$ cat src/rtl/ghash_sequential_controller.sv
// ghash_sequential_controller
//
// Sequences the GHASH chain Y_i = (Y_{i-1} ^ X_i) * H over GF(2^128) around an
// external bit-serial GF(2^128) multiplier.
// For each accepted block the controller:
//   - presents X = Y ^ block and Y = H to the multiplier;
//   - fires a single-cycle trigger;
//   - waits for the product.
// After the block flagged as last, the product is returned as the hash. The
// chaining value then clears itself so that the next block starts a new hash.
//
// Ports
//   i_clock        clock, rising edge
//   i_reset_n      asynchronous active-low reset
//   i_hash_key     H, captured when a block is accepted
//   i_block        data block X_i ([127:120] is the first byte)
//   i_block_valid  block present; held until accepted
//   i_block_last   final block of the current hash
//   i_clear        restart hash (Y and block count to 0); only honoured in IDLE
//   o_block_ready  a block can be accepted this cycle
//   o_ghash        last final hash, held until the next final result
//   o_ghash_valid  one-cycle pulse when o_ghash is updated
//   o_block_count  blocks completed since clear/reset, wraps silently
//   o_mul_x        multiplier operand X (Y ^ block)
//   o_mul_y        multiplier operand Y (H)
//   o_mul_valid    multiplier enable, low only during reset
//   o_mul_trigger  multiplier start, one-cycle pulse
//   i_mul_z        multiplier product
//   i_mul_done     multiplier product-ready pulse
//
// state | meaning
// ------+------------------------------------------------------------
// IDLE  | ready for a block; i_clear honoured here
// TRIG  | operands registered, trigger pulse on the multiplier input
// WAIT  | multiplier running; inputs ignored until i_mul_done

module ghash_sequential_controller #(
    parameter int NB_DATA  = 128,
    parameter int NB_COUNT = 32
) (
    input  logic                i_clock,
    input  logic                i_reset_n,
    input  logic [NB_DATA-1:0]  i_hash_key,
    input  logic [NB_DATA-1:0]  i_block,
    input  logic                i_block_valid,
    input  logic                i_block_last,
    input  logic                i_clear,
    output logic                o_block_ready,
    output logic [NB_DATA-1:0]  o_ghash,
    output logic                o_ghash_valid,
    output logic [NB_COUNT-1:0] o_block_count,
    output logic [NB_DATA-1:0]  o_mul_x,
    output logic [NB_DATA-1:0]  o_mul_y,
    output logic                o_mul_valid,
    output logic                o_mul_trigger,
    input  logic [NB_DATA-1:0]  i_mul_z,
    input  logic                i_mul_done
);

    generate
        if (NB_DATA != 128) begin : g_bad_width
            $error("ghash_sequential_controller: NB_DATA must be 128");
        end
    endgenerate

    typedef enum logic [1:0] {
        ST_IDLE = 2'd0,
        ST_TRIG = 2'd1,
        ST_WAIT = 2'd2
    } state_t;

    state_t              r_state;
    logic [NB_DATA-1:0]  r_y;
    logic                r_last;
    logic                r_block_ready;
    logic [NB_DATA-1:0]  r_ghash;
    logic                r_ghash_valid;
    logic [NB_COUNT-1:0] r_block_count;
    logic [NB_DATA-1:0]  r_mul_x;
    logic [NB_DATA-1:0]  r_mul_y;
    logic                r_mul_valid;
    logic                r_mul_trigger;

    logic                w_accept;
    logic [NB_DATA-1:0]  w_y_eff;

    // A clear arriving together with a block restarts the hash with that block.
    assign w_y_eff  = i_clear ? '0 : r_y;
    assign w_accept = i_block_valid & r_block_ready;

    always_ff @(posedge i_clock or negedge i_reset_n) begin
        if (!i_reset_n) begin
            r_state       <= ST_IDLE;
            r_y           <= '0;
            r_last        <= 1'b0;
            r_block_ready <= 1'b0;
            r_ghash       <= '0;
            r_ghash_valid <= 1'b0;
            r_block_count <= '0;
            r_mul_x       <= '0;
            r_mul_y       <= '0;
            r_mul_valid   <= 1'b0;
            r_mul_trigger <= 1'b0;
        end else begin
            r_mul_valid   <= 1'b1;
            r_mul_trigger <= 1'b0;
            r_ghash_valid <= 1'b0;
            case (r_state)
                ST_IDLE: begin
                    if (w_accept) begin
                        r_mul_x       <= w_y_eff ^ i_block;
                        r_mul_y       <= i_hash_key;
                        r_last        <= i_block_last;
                        r_block_ready <= 1'b0;
                        // Trigger is registered here so it is high during TRIG.
                        r_mul_trigger <= 1'b1;
                        r_state       <= ST_TRIG;
                        if (i_clear) begin
                            r_y           <= '0;
                            r_block_count <= '0;
                        end
                    end else begin
                        // Also raises ready on the first edge after reset.
                        r_block_ready <= 1'b1;
                        if (i_clear) begin
                            r_y           <= '0;
                            r_block_count <= '0;
                        end
                    end
                end
                ST_TRIG: begin
                    r_state <= ST_WAIT;
                end
                ST_WAIT: begin
                    if (i_mul_done) begin
                        r_block_count <= r_block_count + NB_COUNT'(1);
                        r_block_ready <= 1'b1;
                        r_state       <= ST_IDLE;
                        if (r_last) begin
                            r_ghash       <= i_mul_z;
                            r_ghash_valid <= 1'b1;
                            r_y           <= '0;
                        end else begin
                            r_y <= i_mul_z;
                        end
                    end
                end
                default: begin
                    r_state <= ST_IDLE;
                end
            endcase
        end
    end

    assign o_block_ready = r_block_ready;
    assign o_ghash       = r_ghash;
    assign o_ghash_valid = r_ghash_valid;
    assign o_block_count = r_block_count;
    assign o_mul_x       = r_mul_x;
    assign o_mul_y       = r_mul_y;
    assign o_mul_valid   = r_mul_valid;
    assign o_mul_trigger = r_mul_trigger;

endmodule
$ cat config.mk
export PLATFORM = ihp-sg13g2
export DESIGN_NAME = ghash_sequential_controller
export DESIGN_NICKNAME = d
export VERILOG_FILES = /design/src/rtl/ghash_sequential_controller.sv
export SDC_FILE = /design/constraint.sdc
export NUM_CORES = 1
export LEC_CHECK = 0
export BUFFER_PORTS_ARGS = -buffer_cell sg13g2_buf_2
export CAP_MARGIN = 25
export CORE_ASPECT_RATIO = 1.4
export CORE_UTILIZATION = 46
export CTS_CLUSTER_DIAMETER = 150
export DETAILED_ROUTE_END_ITERATION = 7
export PLACE_DENSITY = 0.75
export SYNTH_ARGS = -nofsm -noshare
export SYNTH_HDL_FRONTEND = slang
export SYNTH_SLANG_ARGS = --single-unit
$ cat constraint.sdc
create_clock -name i_clock -period 1.7 [get_ports i_clock]
set_input_delay 0.085 -clock i_clock [delete_from_list [all_inputs] [get_ports i_clock]]
set_output_delay 0.085 -clock i_clock [all_outputs]
set_load 0.01 [all_outputs]
Word level (Yosys, flattened, before mapping)
Index checks and enable logic that the tools add are counted.
Storage, ports and cells
  register bits: 551
  latch bits: 0
  memory bits (writable): 0
  memory bits (read-only): 0
  input bits: 390
  output and inout bits: 420
  word-level logic and storage cells: 44
  memories kept: 0
Cells by class
  add/subtract/negate cells: 1
  multipliers: 0
  div/mod/pow operators: 0
  order comparisons: 0
  eq/ne operators: 5
  shifts and indexed selects: 0
  multiplexer cells: 18
  bitwise gates (word level): 2
  reductions and logical operators: 7
Operators with widths (count)
  2-to-1 mux 128 bit: 3
  case mux 128 bit (2 select lines): 1
  XOR 128 bit: 1
  2-to-1 mux 32 bit: 2
  case mux 32 bit (2 select lines): 1
  adder 32 x 1 -> 32 bit (second input constant): 1
  2-to-1 mux 1 bit: 7
  inequality test 2 bit (second input constant): 3
  case mux 2 bit (3 select lines): 1
  AND reduction 2 bit: 3
  AND reduction 3 bit: 2
  2-to-1 mux 2 bit: 2
  equality test 2 x 1 -> 1 bit (second input constant): 1
  equality test 2 bit (second input constant): 1
  zero test 2 bit: 1
  case mux 1 bit (2 select lines): 1
  nonzero test 2 bit: 1
  AND 1 bit: 1

Logic depth before layout (Yosys ltp)
Gate-level depths: netlist (run 1).
  depth in word-level cells: 3
  mapped depth: 9
  depth with buffers taken out: 5

Least setup slack after synthesis (run 1)
Ideal clock, no wire load.
  path kind: register to register
  start point: register r_block_count[2] (netlist: o_block_count[2])
  end point: register r_block_count[29] (netlist: o_block_count[29])
  setup time: 117 ps
  data arrival time: 1204 ps
  required time: 1583 ps
  slack: 379 ps
  stages on the path, launching flop included: 10
  period minus slack after synthesis: 1321 ps
  cells stage by stage: dfrbpq_1 buf_8 nand3_1 buf_8 or4_1 buf_4 buf_16 nor4_2 and3_1 a21o_1
On the way
  cells in the longest elaborated chain, start to end: 3
Ends and longest elaborated chain
  start, declared: line 78  | logic [NB_COUNT-1:0] r_block_count;
  start signal, assigned: line 136  | r_block_count <= r_block_count + NB_COUNT'(1);
  adder 32 x 1 -> 32 bit: line 136
  2-to-1 mux 32 bit: line 135  | if (i_mul_done) begin
  case mux 32 bit (2 select lines): line 108  | case (r_state)
Every way passes these cells. The select of a mux whose other input is x is not followed.
A chain may end at the register's enable or synchronous reset.

Worst setup path in the final report (run 1)
  start point: register r_block_count[1] (netlist: o_block_count[1])
  end point: register r_block_count[13] (netlist: o_block_count[13])
The elaborated chain is that of the path after synthesis.

==> metrics.txt, run 1 <==
crit path time final about 1.5 ns; crit end category flip-flop; Post-DP Area slightly above 0.05 mm^2; post-route ant nets 0; Clock transition at path regs ~0.030 ns; area leader, netlist dfrbpq_1; Ports between 800 and 900; required time of the critical path approximately 1.9 ns; Core ar. 0.0909 mm^2; Area Growth Syn to Fin 44.7%; startpoint class of the critical path flip-flop; RSZ-0062 raised after global routing no; Netlist Area Pre-Place 0.0423 mm^2; clock latency on the worst-skew pair about 0.33 ns; transition time of the tightest slew-check pin 0.275 ns; Final WS setup 0.213 ns; syn_area_per_cell approximately 22 um^2; Crit Path Class reg -> reg; Root Driver buf_16; Hold Path Class in -> reg; Place WS slightly above 0.2 ns; PwrDens approximately 860 mW/mm^2; Yosys cell types 32; number of global-route vias before repair 21500; Avg Vias per Cell ~6.5; CTS buffer count 86; TritonCTS clock tree done; final hold vios 0; Pwr Total between 50 and 60 mW; Initial Utilization between 40 and 50%; Placer Congestion about 0.67; Multi-input gate area approximately 0.013 mm^2; top post-synthesis cells by area dfrbpq_1 64%, mux2_1 11%, xnor2_1 4.5%; DP HPWL about 90000 um; failing checks fanout limit; Synth top area share about 64%; WL Metal3 58700 um; wire per inst 40.7 um; post_cts resized 0; register area share after synthesis between 60 and 70%; Post-route DRC 0; # diodes 0; largest net degree at the start of global routing 17; DRT Wirelength between 100000 and 150000 um; H-tree Lvls 4; die width a little under 300 um; Slew headroom between 80% and 90%; first-pass iteration count of the detailed router 5; total number of vias about 22000; Worst EP arrival 1.67 ns; Net Count, Synth ~2300; wire length on Metal4 roughly 11000 um; synthesis-stage register bit count between 500 and 600; Total GRT Usage 14.9%; Mapped Cells ~1900; nets roughly 3700; Filler cells 3505; first-pass GRT wire length around 190000 um; GRT Residual Overflow 0; row count 94; Worst VDD drop 13700 uV; LEAKAGE ~2500 nW; maximum buffer depth of the clock tree 3; max cap viols 0; max-fanout violation count 1; DIE AREA 0.115 mm^2; clock sink count approximately 550; status finished, violations left; reg2reg path depth 6; setup TNS 0 ns; 1st-iter DRT viols 1938; fin. max-slew vios 0; Port Buffers approximately 800; hold depth 3; postcts setup bufs 0; Finished Cell Area a little over 0.06 mm^2; tapcells inserted 0; Crit Path Max Fanout 8; post-route clock period utilization ~87%; warnings from Yosys 1; fraction of layout cells with a size suffix above 1 around 29%; clock skew a little over 0.008 ns; WL Metal2 about 67000 um; Max Freq 673 MHz; Final setup viols 0; antenna violations before repair 0; Register Area about 0.027 mm^2; die extent in y 394 um
-- final timing paths --
| kind | start | end | slack (ns) |
|---|---|---|---|
| max | o_block_count[1] | o_block_count[13] | 0.21 |
| min | i_block[97] | o_mul_x[97] | 0.03 |
| max reg2reg | o_block_count[1] | o_block_count[13] | 0.21 |
| min reg2reg | o_mul_x[23] | o_mul_x[23] | 0.28 |
| max in group asynchronous | i_reset_n | o_mul_y[122] | 0.94 |
| min in group asynchronous | i_reset_n | o_mul_x[56] | 0.09 |
-- power breakdown --
| part | internal (mW) | switching [mW] |
|---|---|---|
| combinational | 6.39 | 6.74 |
| sequential | 24.9 | 2.36 |
| clock | 8.28 | 4.15 |
-- cell usage after synthesis, drive strengths merged --
library cell / n
tiehi: 1
nor2: 18
nand4: 8
nand3: 15
nand2: 153
dfrbpq: 551
and3: 2
a22oi: 134
and4: 2
a21o: 12
a21oi: 11
and2: 6
or2: 4
buf: 138
nor3: 11
nor2b: 129
xnor2: 131
mux2: 261
nand2b: 5
o21ai: 147
or4: 3
nor4: 13
inv: 144
xor2: 3
-- cells by family after synthesis --
family	count (synthesis)	share of synthesized area, %
other	1	0.0172
AO/OA/AOI/OAI	304	7.18
multiplexers	261	11.2
XOR/XNOR	134	4.60
buffers and inverters	282	5.64
AND/OR/NAND/NOR	369	7.57
flip-flops	551	63.8
-- registers in the layout, indices dropped and copies added, names as in the netlist --
register / count
o_mul_valid: 1
r_state: 2
o_mul_x: 128
o_mul_trigger: 1
r_last: 1
o_ghash_valid: 1
o_block_count: 32
o_mul_y: 128
o_block_ready: 1
o_ghash: 128
r_y: 128
-- through the flow --
step	cells	util, %	hold slack (ns)
after floorplan	1902	-	0.182
after global placement	2859	55.6	0.270
after detailed placement	2860	55.6	0.275
after CTS	3343	67.3	0.00323
after global routing	3343	67.3	0.0182
final	3343	67.3	0.0292
-- critical path, stage by stage, from the launching register on --
cell,delay [ns]
dfrbpq_1,0.24
nand3_1,0.18
or4_1,0.35
buf_1,0.20
nor3_2,0.16
nand2_1,0.10
o21ai_1,0.13
-- final cells by class --
class | count | share of cell area (%)
flip-flops and latches | 551 | 44.1
repair buffers | 1481 | 26.3
multi-input cells | 1068 | 21.1
clock buffers | 97 | 7.19
inverters | 144 | 1.28
tie cells | 1 | 0.0119
clock inverters | 1 | 0.00889
-- metal layers --
layer | global-route usage (%) | share of wire [%] | up-vias
Metal5 | 0.0780 | 0.17 | -
Metal2 | 37.0 | 49 | 10700
Metal4 | 2.09 | 7.7 | 13
Metal3 | 22.2 | 43 | 1173
Metal1 | - | - | 9738
-- layout by cell type (no fill, tap or decap), types with 4 or more instances in the layout --
cell | synthesis | routed
buf_2 | 35 | 854
nor3_1 | 5 | 5
a21oi_1 | 11 | 11
and2_1 | 6 | 6
o21ai_1 | 147 | 147
nor3_2 | 6 | 6
buf_16 | 3 | 97
xnor2_1 | 131 | 131
nor2b_1 | 129 | 129
a21o_1 | 12 | 12
buf_1 | 53 | 221
nand4_1 | 8 | 8
or2_1 | 4 | 4
nor2_1 | 15 | 15
inv_1 | 144 | 145
buf_8 | 9 | 18
nand2_1 | 152 | 152
nand2b_1 | 5 | 5
a22oi_1 | 134 | 134
nand3_1 | 15 | 15
mux2_1 | 261 | 261
dfrbpq_1 | 551 | 551
dlygate4sd3_1 | 0 | 385
nor4_1 | 10 | 10
-- timing repair --
item / in CTS / in global routing
hold endpoints to repair: 513 / 0
hold buffers: 385 / 0
endpoints found under the setup margin: 0 / 0
Power figures use the tool's default switching activity.
==> run 2: changes to the inputs <==
Settings changed: ABC_AREA set to 1, CORE_MARGIN set to 17, PLACE_DENSITY 0.75 to 0.74.
==> metrics.txt, run 2 <==
area leader, netlist dfrbpq_1 (unchanged); syn_area_per_cell 17.4 um^2 (was 22.2 um^2); first-pass iteration count of the detailed router 5 (unchanged); fraction of layout cells with a size suffix above 1 24.3% (was 29.5%); Yosys cell types 23 (was 32); 1st-iter DRT viols 1965 (was 1938); Slew headroom 88.8% (was 89.0%); transition time of the tightest slew-check pin 0.281 ns (was 0.275 ns); Internal 41.1 mW (was 39.6 mW); delay-heaviest family, CP simple AND/OR/NAND/NOR gates (unchanged); row count 97 (was 94); crit path from o_block_count[9] (was o_block_count[1]); most common cell in the netlist dfrbpq_1 (unchanged); Root Driver buf_16 (unchanged); PwrDens 872 mW/mm^2 (was 863 mW/mm^2); first-pass GRT wire length 205000 um (was 191000 um); synth cell count leaders 551 x dfrbpq_1, 534 x o21ai_1, 415 x nand2_1 (was 551 x dfrbpq_1, 261 x mux2_1, 152 x nand2_1); Post-route DRC 0 (unchanged); Clock transition at path regs 0.02 ns (was 0.03 ns); post-route clock period utilization 104% (was 87.5%); synthesis-stage register bit count 551 (unchanged); die width 298 um (was 291 um); tapcells inserted 0 (unchanged); fin. max-slew vios 0 (unchanged); Ports 810 (unchanged); startpoint class of the critical path flip-flop (unchanged); Slowest-stage cell, CP dfrbpq_2 (was or4_1); Port Buffers 809 (unchanged); clock latency on the worst-skew pair 0.33 ns (about the same); maximum buffer depth of the clock tree 3 (unchanged); Filler cells 4011 (was 3505); clock sink count 551 (unchanged); placed cells 3626 (was 2860); failing checks fanout limit, setup timing (was fanout limit); DIE AREA 0.120 mm^2 (was 0.115 mm^2); Crit Path Class reg -> reg (unchanged); RSZ-0062 raised after global routing yes (was no); Psw 15.6 mW (was 13.2 mW); Core ar. 0.0966 mm^2 (was 0.0909 mm^2); critical path's largest stage delay 0.19 ns (was 0.35 ns); Clock Power Share 21.9% (was 23.5%); DRT Wirelength 143000 um (was 136000 um); largest net degree at the start of global routing 17 (unchanged); Reg2Reg Launch Point o_block_count[9] (was o_block_count[1]); H-tree Lvls 4 (unchanged); Max Freq 564 MHz (was 673 MHz); Synth top area share 60.2% (was 63.8%); critical path cell sequence nand2_2, nor2_2, nand3_1, nor3_2, nand4_1, buf_1, nor3_2, nand4_1, buf_2, nor2_2, nand2_2, nor2_2, buf_2, nand3_1, buf_1, nand3_1, o21ai_1 (was nand3_1, or4_1, buf_1, nor3_2, nand2_1, o21ai_1); warnings from Yosys 1 (unchanged); DP HPWL 95300 um (was 90300 um); Avg Vias per Cell 6.19 (was 6.48); Initial Utilization 46.4% (was 46.5%); total number of vias 25600 (was 21700); Final setup viols 6 (was 0); commonest cells after routing, fill and taps aside 857 x buf_2, 547 x dfrbpq_1, 534 x o21ai_1, 412 x nand2_1, 381 x dlygate4sd3_1 (was 854 x buf_2, 551 x dfrbpq_1, 385 x dlygate4sd3_1, 261 x mux2_1, 221 x buf_1); Post-DP Area 0.0542 mm^2 (was 0.0505 mm^2); wire per inst 34.7 um (was 40.7 um); Worst VDD drop 12300 uV (was 13700 uV); die extent in y 404 um (was 394 um); Sw Share 27.6% (was 25.1%); Net Count, Synth 2967 (was 2292); Mapped Cells 2577 (was 1902); antenna violations before repair 0 (unchanged); Worst EP arrival 1.97 ns (was 1.67 ns); register area share after synthesis 60.2% (was 63.8%); CTS buffer count 86 (unchanged); max cap viols 0 (unchanged); final hold vios 0 (unchanged); Synth Flop Type dfrbpq_1 (unchanged); Stages on worst setup path 17 (was 6); setup TNS -0.372 ns (was 0 ns); number of global-route vias before repair 24600 (was 21500); status finished, violations left (unchanged); Final WS setup -0.0744 ns (was 0.213 ns); Register-to-Register Setup Slack -0.07 ns (was 0.21 ns); GRT Residual Overflow 0 (unchanged); clock skew 0.0109 ns (was 0.00815 ns); crit end category flip-flop (unchanged); combinational power share 28.3% (was 24.9%); TritonCTS clock tree done (unchanged); # diodes 0 (unchanged); Layout Cells excl Fill 4129 (was 3343); Buf+Inv Stages, Crit Path 4 (was 1); top post-synthesis cells by area dfrbpq_1 60%, o21ai_1 11%, nand2_1 6.7% (was dfrbpq_1 64%, mux2_1 11%, xnor2_1 4.5%); Crit Path Max Fanout 3 (was 8); max-fanout violation count 1 (unchanged); required time of the critical path 1.90 ns (was 1.89 ns); Final Core Density 67.3% (about the same); Seq pwr share 49.8% (was 51.6%); Area Growth Syn to Fin 45.0% (was 44.7%); Total GRT Usage 14.9% (about the same); Pwr Total 56.7 mW (was 52.8 mW); Hold Path Class in -> reg (unchanged); post-route ant nets 0 (unchanged); reg2reg path depth 17 (was 6); LEAKAGE 2640 nW (was 2550 nW); crit path capture o_block_count[28] (was o_block_count[13]); Netlist Area Pre-Place 0.0449 mm^2 (was 0.0423 mm^2); crit path time final 1.77 ns (was 1.49 ns); Finished Cell Area 0.0651 mm^2 (was 0.0612 mm^2); commonest non-fill, non-tap cell in the layout buf_2 (unchanged); Reg-to-Reg End o_block_count[28] (was o_block_count[13]); nets 4509 (was 3723); Placer Congestion 0.649 (was 0.668)
==> run 2: cell type report <==
cell class,instances,area (um^2),share of cell area (%)
inverters,306,1670,2.57
clock buffers,97,4400,6.76
flip-flops and latches,551,27000,41.5
tie cells,1,7.26,0.0112
repair buffers,1620,17000,26.1
clock inverters,1,5.44,0.00837
multi-input cells,1553,15000,23.1
==> run 2: power by group through the flow <==
stage                     clock network [mW]  registers (mW)  logic [mW]
after floorplan                            0            28.4        6.90
after global placement                     0            27.8        14.3
after detailed placement                   0            28.0        14.6
after CTS                               12.3            27.9        15.3
after global routing                    12.9            28.6        17.3
final                                   12.4            28.2        16.1
==> run 2: kinds of logic after synthesis <==
kind of cell	after synthesis	synth area share, %
buffers and inverters	472	6.43
and+or+nand+nor	628	10.5
xor gates and xnor gates	130	4.21
AOI/OAI and AO/OA	666	13.5
muxes	129	5.22
other	1	0.0162
DFF	551	60.2
==> run 2: how the worst min path moves through the flow <==
| stage | slack [ns] | startpoint | cells after the start | to |
|---|---|---|---|---|
| 5_1_grt | 0.02 | i_block[49] | 3 | o_mul_x[49] |
| 6_report | 0.04 | i_mul_z[96] | 3 | o_ghash[96] |
| 3_3_place_gp | 0.27 | r_state[1] | 1 | r_state[1] |
| 2_1_floorplan | 0.18 | i_reset_n | 0 | o_block_count[0] |
| 3_5_place_dp | 0.27 | r_state[1] | 1 | r_state[1] |
| 4_1_cts | 0.009 | i_block[48] | 3 | o_mul_x[48] |
==> run 2: stage by stage <==
stage	hold slack [ns]	setup slack, ns
after floorplan	0.182	0.00469
after global placement	0.266	-0.0602
after detailed placement	0.269	-0.0929
after CTS	0.00897	-0.0225
after global routing	0.0227	-0.210
final	0.0435	-0.0744
==> run 2: metal layers <==
metal | global-route usage [%] | wire length (um) | vias to the layer above
Metal5 | 0.0114 | 251 | -
Metal4 | 1.53 | 10800 | 34
Metal3 | 22.8 | 62400 | 1328
Metal2 | 36.9 | 70000 | 12300
Metal1 | - | - | 11900
==> run 2: timing repair <==
item,in CTS,in global routing
gates resized for setup,3,13
setup buffers,24,8
hold buffers,381,0
pin swaps,2,8
hold endpoints to repair,395,0
endpoints found under the setup margin,7,22
==> run 2: worst reg2reg max path, stage by stage, from the launching register on <==
cell and delay, ns:
dfrbpq_2 0.19, nand2_2 0.07, nor2_2 0.06, nand3_1 0.11
nor3_2 0.12, nand4_1 0.14, buf_1 0.10, nor3_2 0.09
nand4_1 0.11, buf_2 0.11, nor2_2 0.06, nand2_2 0.06
nor2_2 0.06, buf_2 0.10, nand3_1 0.11, buf_1 0.10
nand3_1 0.04, o21ai_1 0.04
==> run 3: changes to the inputs <==
Settings changed: ABC_AREA 1 to not set, PLACE_DENSITY 0.74 to 0.75.
==> metrics.txt, run 3 (synthesis results as in run 1) <==
largest net degree at the start of global routing 17 (unchanged); Reg-to-Reg End o_block_count[17] (was o_block_count[28]); post-route ant nets 0 (unchanged); max cap viols 0 (unchanged); transition time of the tightest slew-check pin 0.293 ns (was 0.281 ns); RSZ-0062 raised after global routing no (was yes); commonest cells after routing, fill and taps aside 844 x buf_2, 551 x dfrbpq_1, 382 x dlygate4sd3_1, 261 x mux2_1, 237 x buf_1 (was 857 x buf_2, 547 x dfrbpq_1, 534 x o21ai_1, 412 x nand2_1, 381 x dlygate4sd3_1); die extent in y 393 um (was 404 um); # diodes 0 (unchanged); Final setup viols 0 (was 6); Final Core Density 67.4% (was 67.3%); clock latency on the worst-skew pair 0.33 ns (about the same); Root Driver buf_16 (unchanged); Post-route DRC 0 (unchanged); Max Freq 674 MHz (was 564 MHz); post_cts resized 0 (was 3); status finished, violations left (unchanged); Area Growth Syn to Fin 44.8% (was 45.0%); Initial Utilization 46.5% (was 46.4%); Filler cells 3465 (was 4011); PwrDens 863 mW/mm^2 (was 872 mW/mm^2); startpoint class of the critical path flip-flop (unchanged); 1st-iter DRT viols 2114 (was 1965); die width 290 um (was 298 um); first-pass GRT wire length 190000 um (was 205000 um); required time of the critical path 1.91 ns (was 1.90 ns); row count 94 (was 97); Avg Vias per Cell 6.49 (was 6.19); DRT Wirelength 135000 um (was 143000 um); tapcells inserted 0 (unchanged); setup TNS 0 ns (was -0.372 ns); nets 3730 (was 4509); final hold vios 0 (unchanged); reg2reg path depth 6 (was 17); Core ar. 0.0909 mm^2 (was 0.0966 mm^2); wire per inst 40.2 um (was 34.7 um); Crit Path Max Fanout 8 (was 3); Place WS 0.277 ns (was -0.0929 ns); post-route clock period utilization 87.2% (was 104%); max-fanout violation count 1 (unchanged); H-tree Lvls 4 (unchanged); fraction of layout cells with a size suffix above 1 29.2% (was 24.3%); Hold Path Class in -> reg (unchanged); crit path time final 1.48 ns (was 1.77 ns); crit end category flip-flop (unchanged); antenna violations before repair 0 (unchanged); Final WS setup 0.217 ns (was -0.0744 ns); TritonCTS clock tree done (unchanged); Slew headroom 88.3% (was 88.8%); DIE AREA 0.114 mm^2 (was 0.120 mm^2); maximum buffer depth of the clock tree 3 (unchanged); Total GRT Usage 14.9% (about the same); DP HPWL 89700 um (was 95300 um); hold depth 3 (unchanged); clock sink count 551 (unchanged); min-delay src i_block[96] (was i_mul_z[96]); Placer Congestion 0.670 (was 0.649); Reg2Reg Launch Point o_block_count[6] (was o_block_count[9]); Crit Path Class reg -> reg (unchanged); failing checks fanout limit (was fanout limit, setup timing); Ports 810 (unchanged); hold endpoint o_mul_x[96] (was o_ghash[96]); Port Buffers 809 (unchanged); commonest non-fill, non-tap cell in the layout buf_2 (unchanged); GRT Residual Overflow 0 (unchanged); Register-to-Register Setup Slack 0.22 ns (was -0.07 ns); total number of vias 21800 (was 25600); Worst VDD drop 14400 uV (was 12300 uV); first-pass iteration count of the detailed router 5 (unchanged); CTS buffer count 86 (unchanged); LEAKAGE 2550 nW (was 2640 nW); clock skew 0.00788 ns (was 0.0109 ns); fin. max-slew vios 0 (unchanged); Worst Hold Margin 0.0193 ns (was 0.0435 ns); Worst EP arrival 1.69 ns (was 1.97 ns); number of global-route vias before repair 21500 (was 24600); Clock transition at path regs 0.02 ns (about the same)
-- run 3: changes by cell type in the layout (fill, tap and decap cells not counted), moves of 127 or more --
cell     before  now
nor2b_1       2  129
a22oi_1       1  134
inv_1       303  145
o21ai_1     534  147
mux2_1      129  261
xnor2_1       1  131
nand2_1     412  152
nor2_1      151   15
-- run 3: through the flow --
step	area [um^2]	cells	power, mW
global placement	50600	2868	38.1
detailed placement	50600	2870	38.6
finish	61300	3350	52.9
CTS	61300	3350	51.5
global route	61300	3350	54.3
floorplan	42300	1902	32.4
-- run 3: critical path, stage by stage (launching register included) --
cell and delay [ns]:
dfrbpq_1 0.22, nand4_1 0.17, or4_1 0.36, buf_1 0.18
nor3_2 0.20, and2_1 0.13, mux2_1 0.10
-- run 3: final cells by class --
cell class,instances,area (um^2),area share [%]
flip-flops and latches,551,27000,44.0
repair buffers,1488,16200,26.4
multi-input cells,1068,12900,21.1
clock buffers,97,4400,7.18
inverters,144,784,1.28
tie cells,1,7.26,0.0118
clock inverters,1,5.44,0.00888
-- run 3: metal layers --
metal	global-route usage, %	vias to the layer above	wire [um]
Metal5	0	-	179
Metal4	1.54	27	10100
Metal3	22.4	1277	58500
Metal2	37.4	10700	66100
Metal1	-	9738	-
-- run 3: worst max path at each step --
stage                      from                 to  slack (ns)  cells after the start
6_report       o_block_count[6]  o_block_count[17]        0.22                      6
5_1_grt              r_state[1]   o_block_count[8]        0.12                      8
4_1_cts              r_state[1]   o_block_count[8]        0.20                      8
3_5_place_dp         r_state[1]   o_block_count[7]        0.28                      8
3_3_place_gp   o_block_count[6]  o_block_count[18]        0.35                      6
2_1_floorplan  o_block_count[2]  o_block_count[29]        0.38                      9
-- run 3: what timing repair did --
action,4_1_cts,5_1_grt
hold buffers,382,0
endpoints found under the hold margin,510,0
setup buffers,0,0
-- run 3: power by group --
part / total (mW) / switching, mW / internal [mW]
registers: 27.3 / 2.34 / 24.9
logic: 13.1 / 6.71 / 6.42
clock network: 12.5 / 4.22 / 8.28
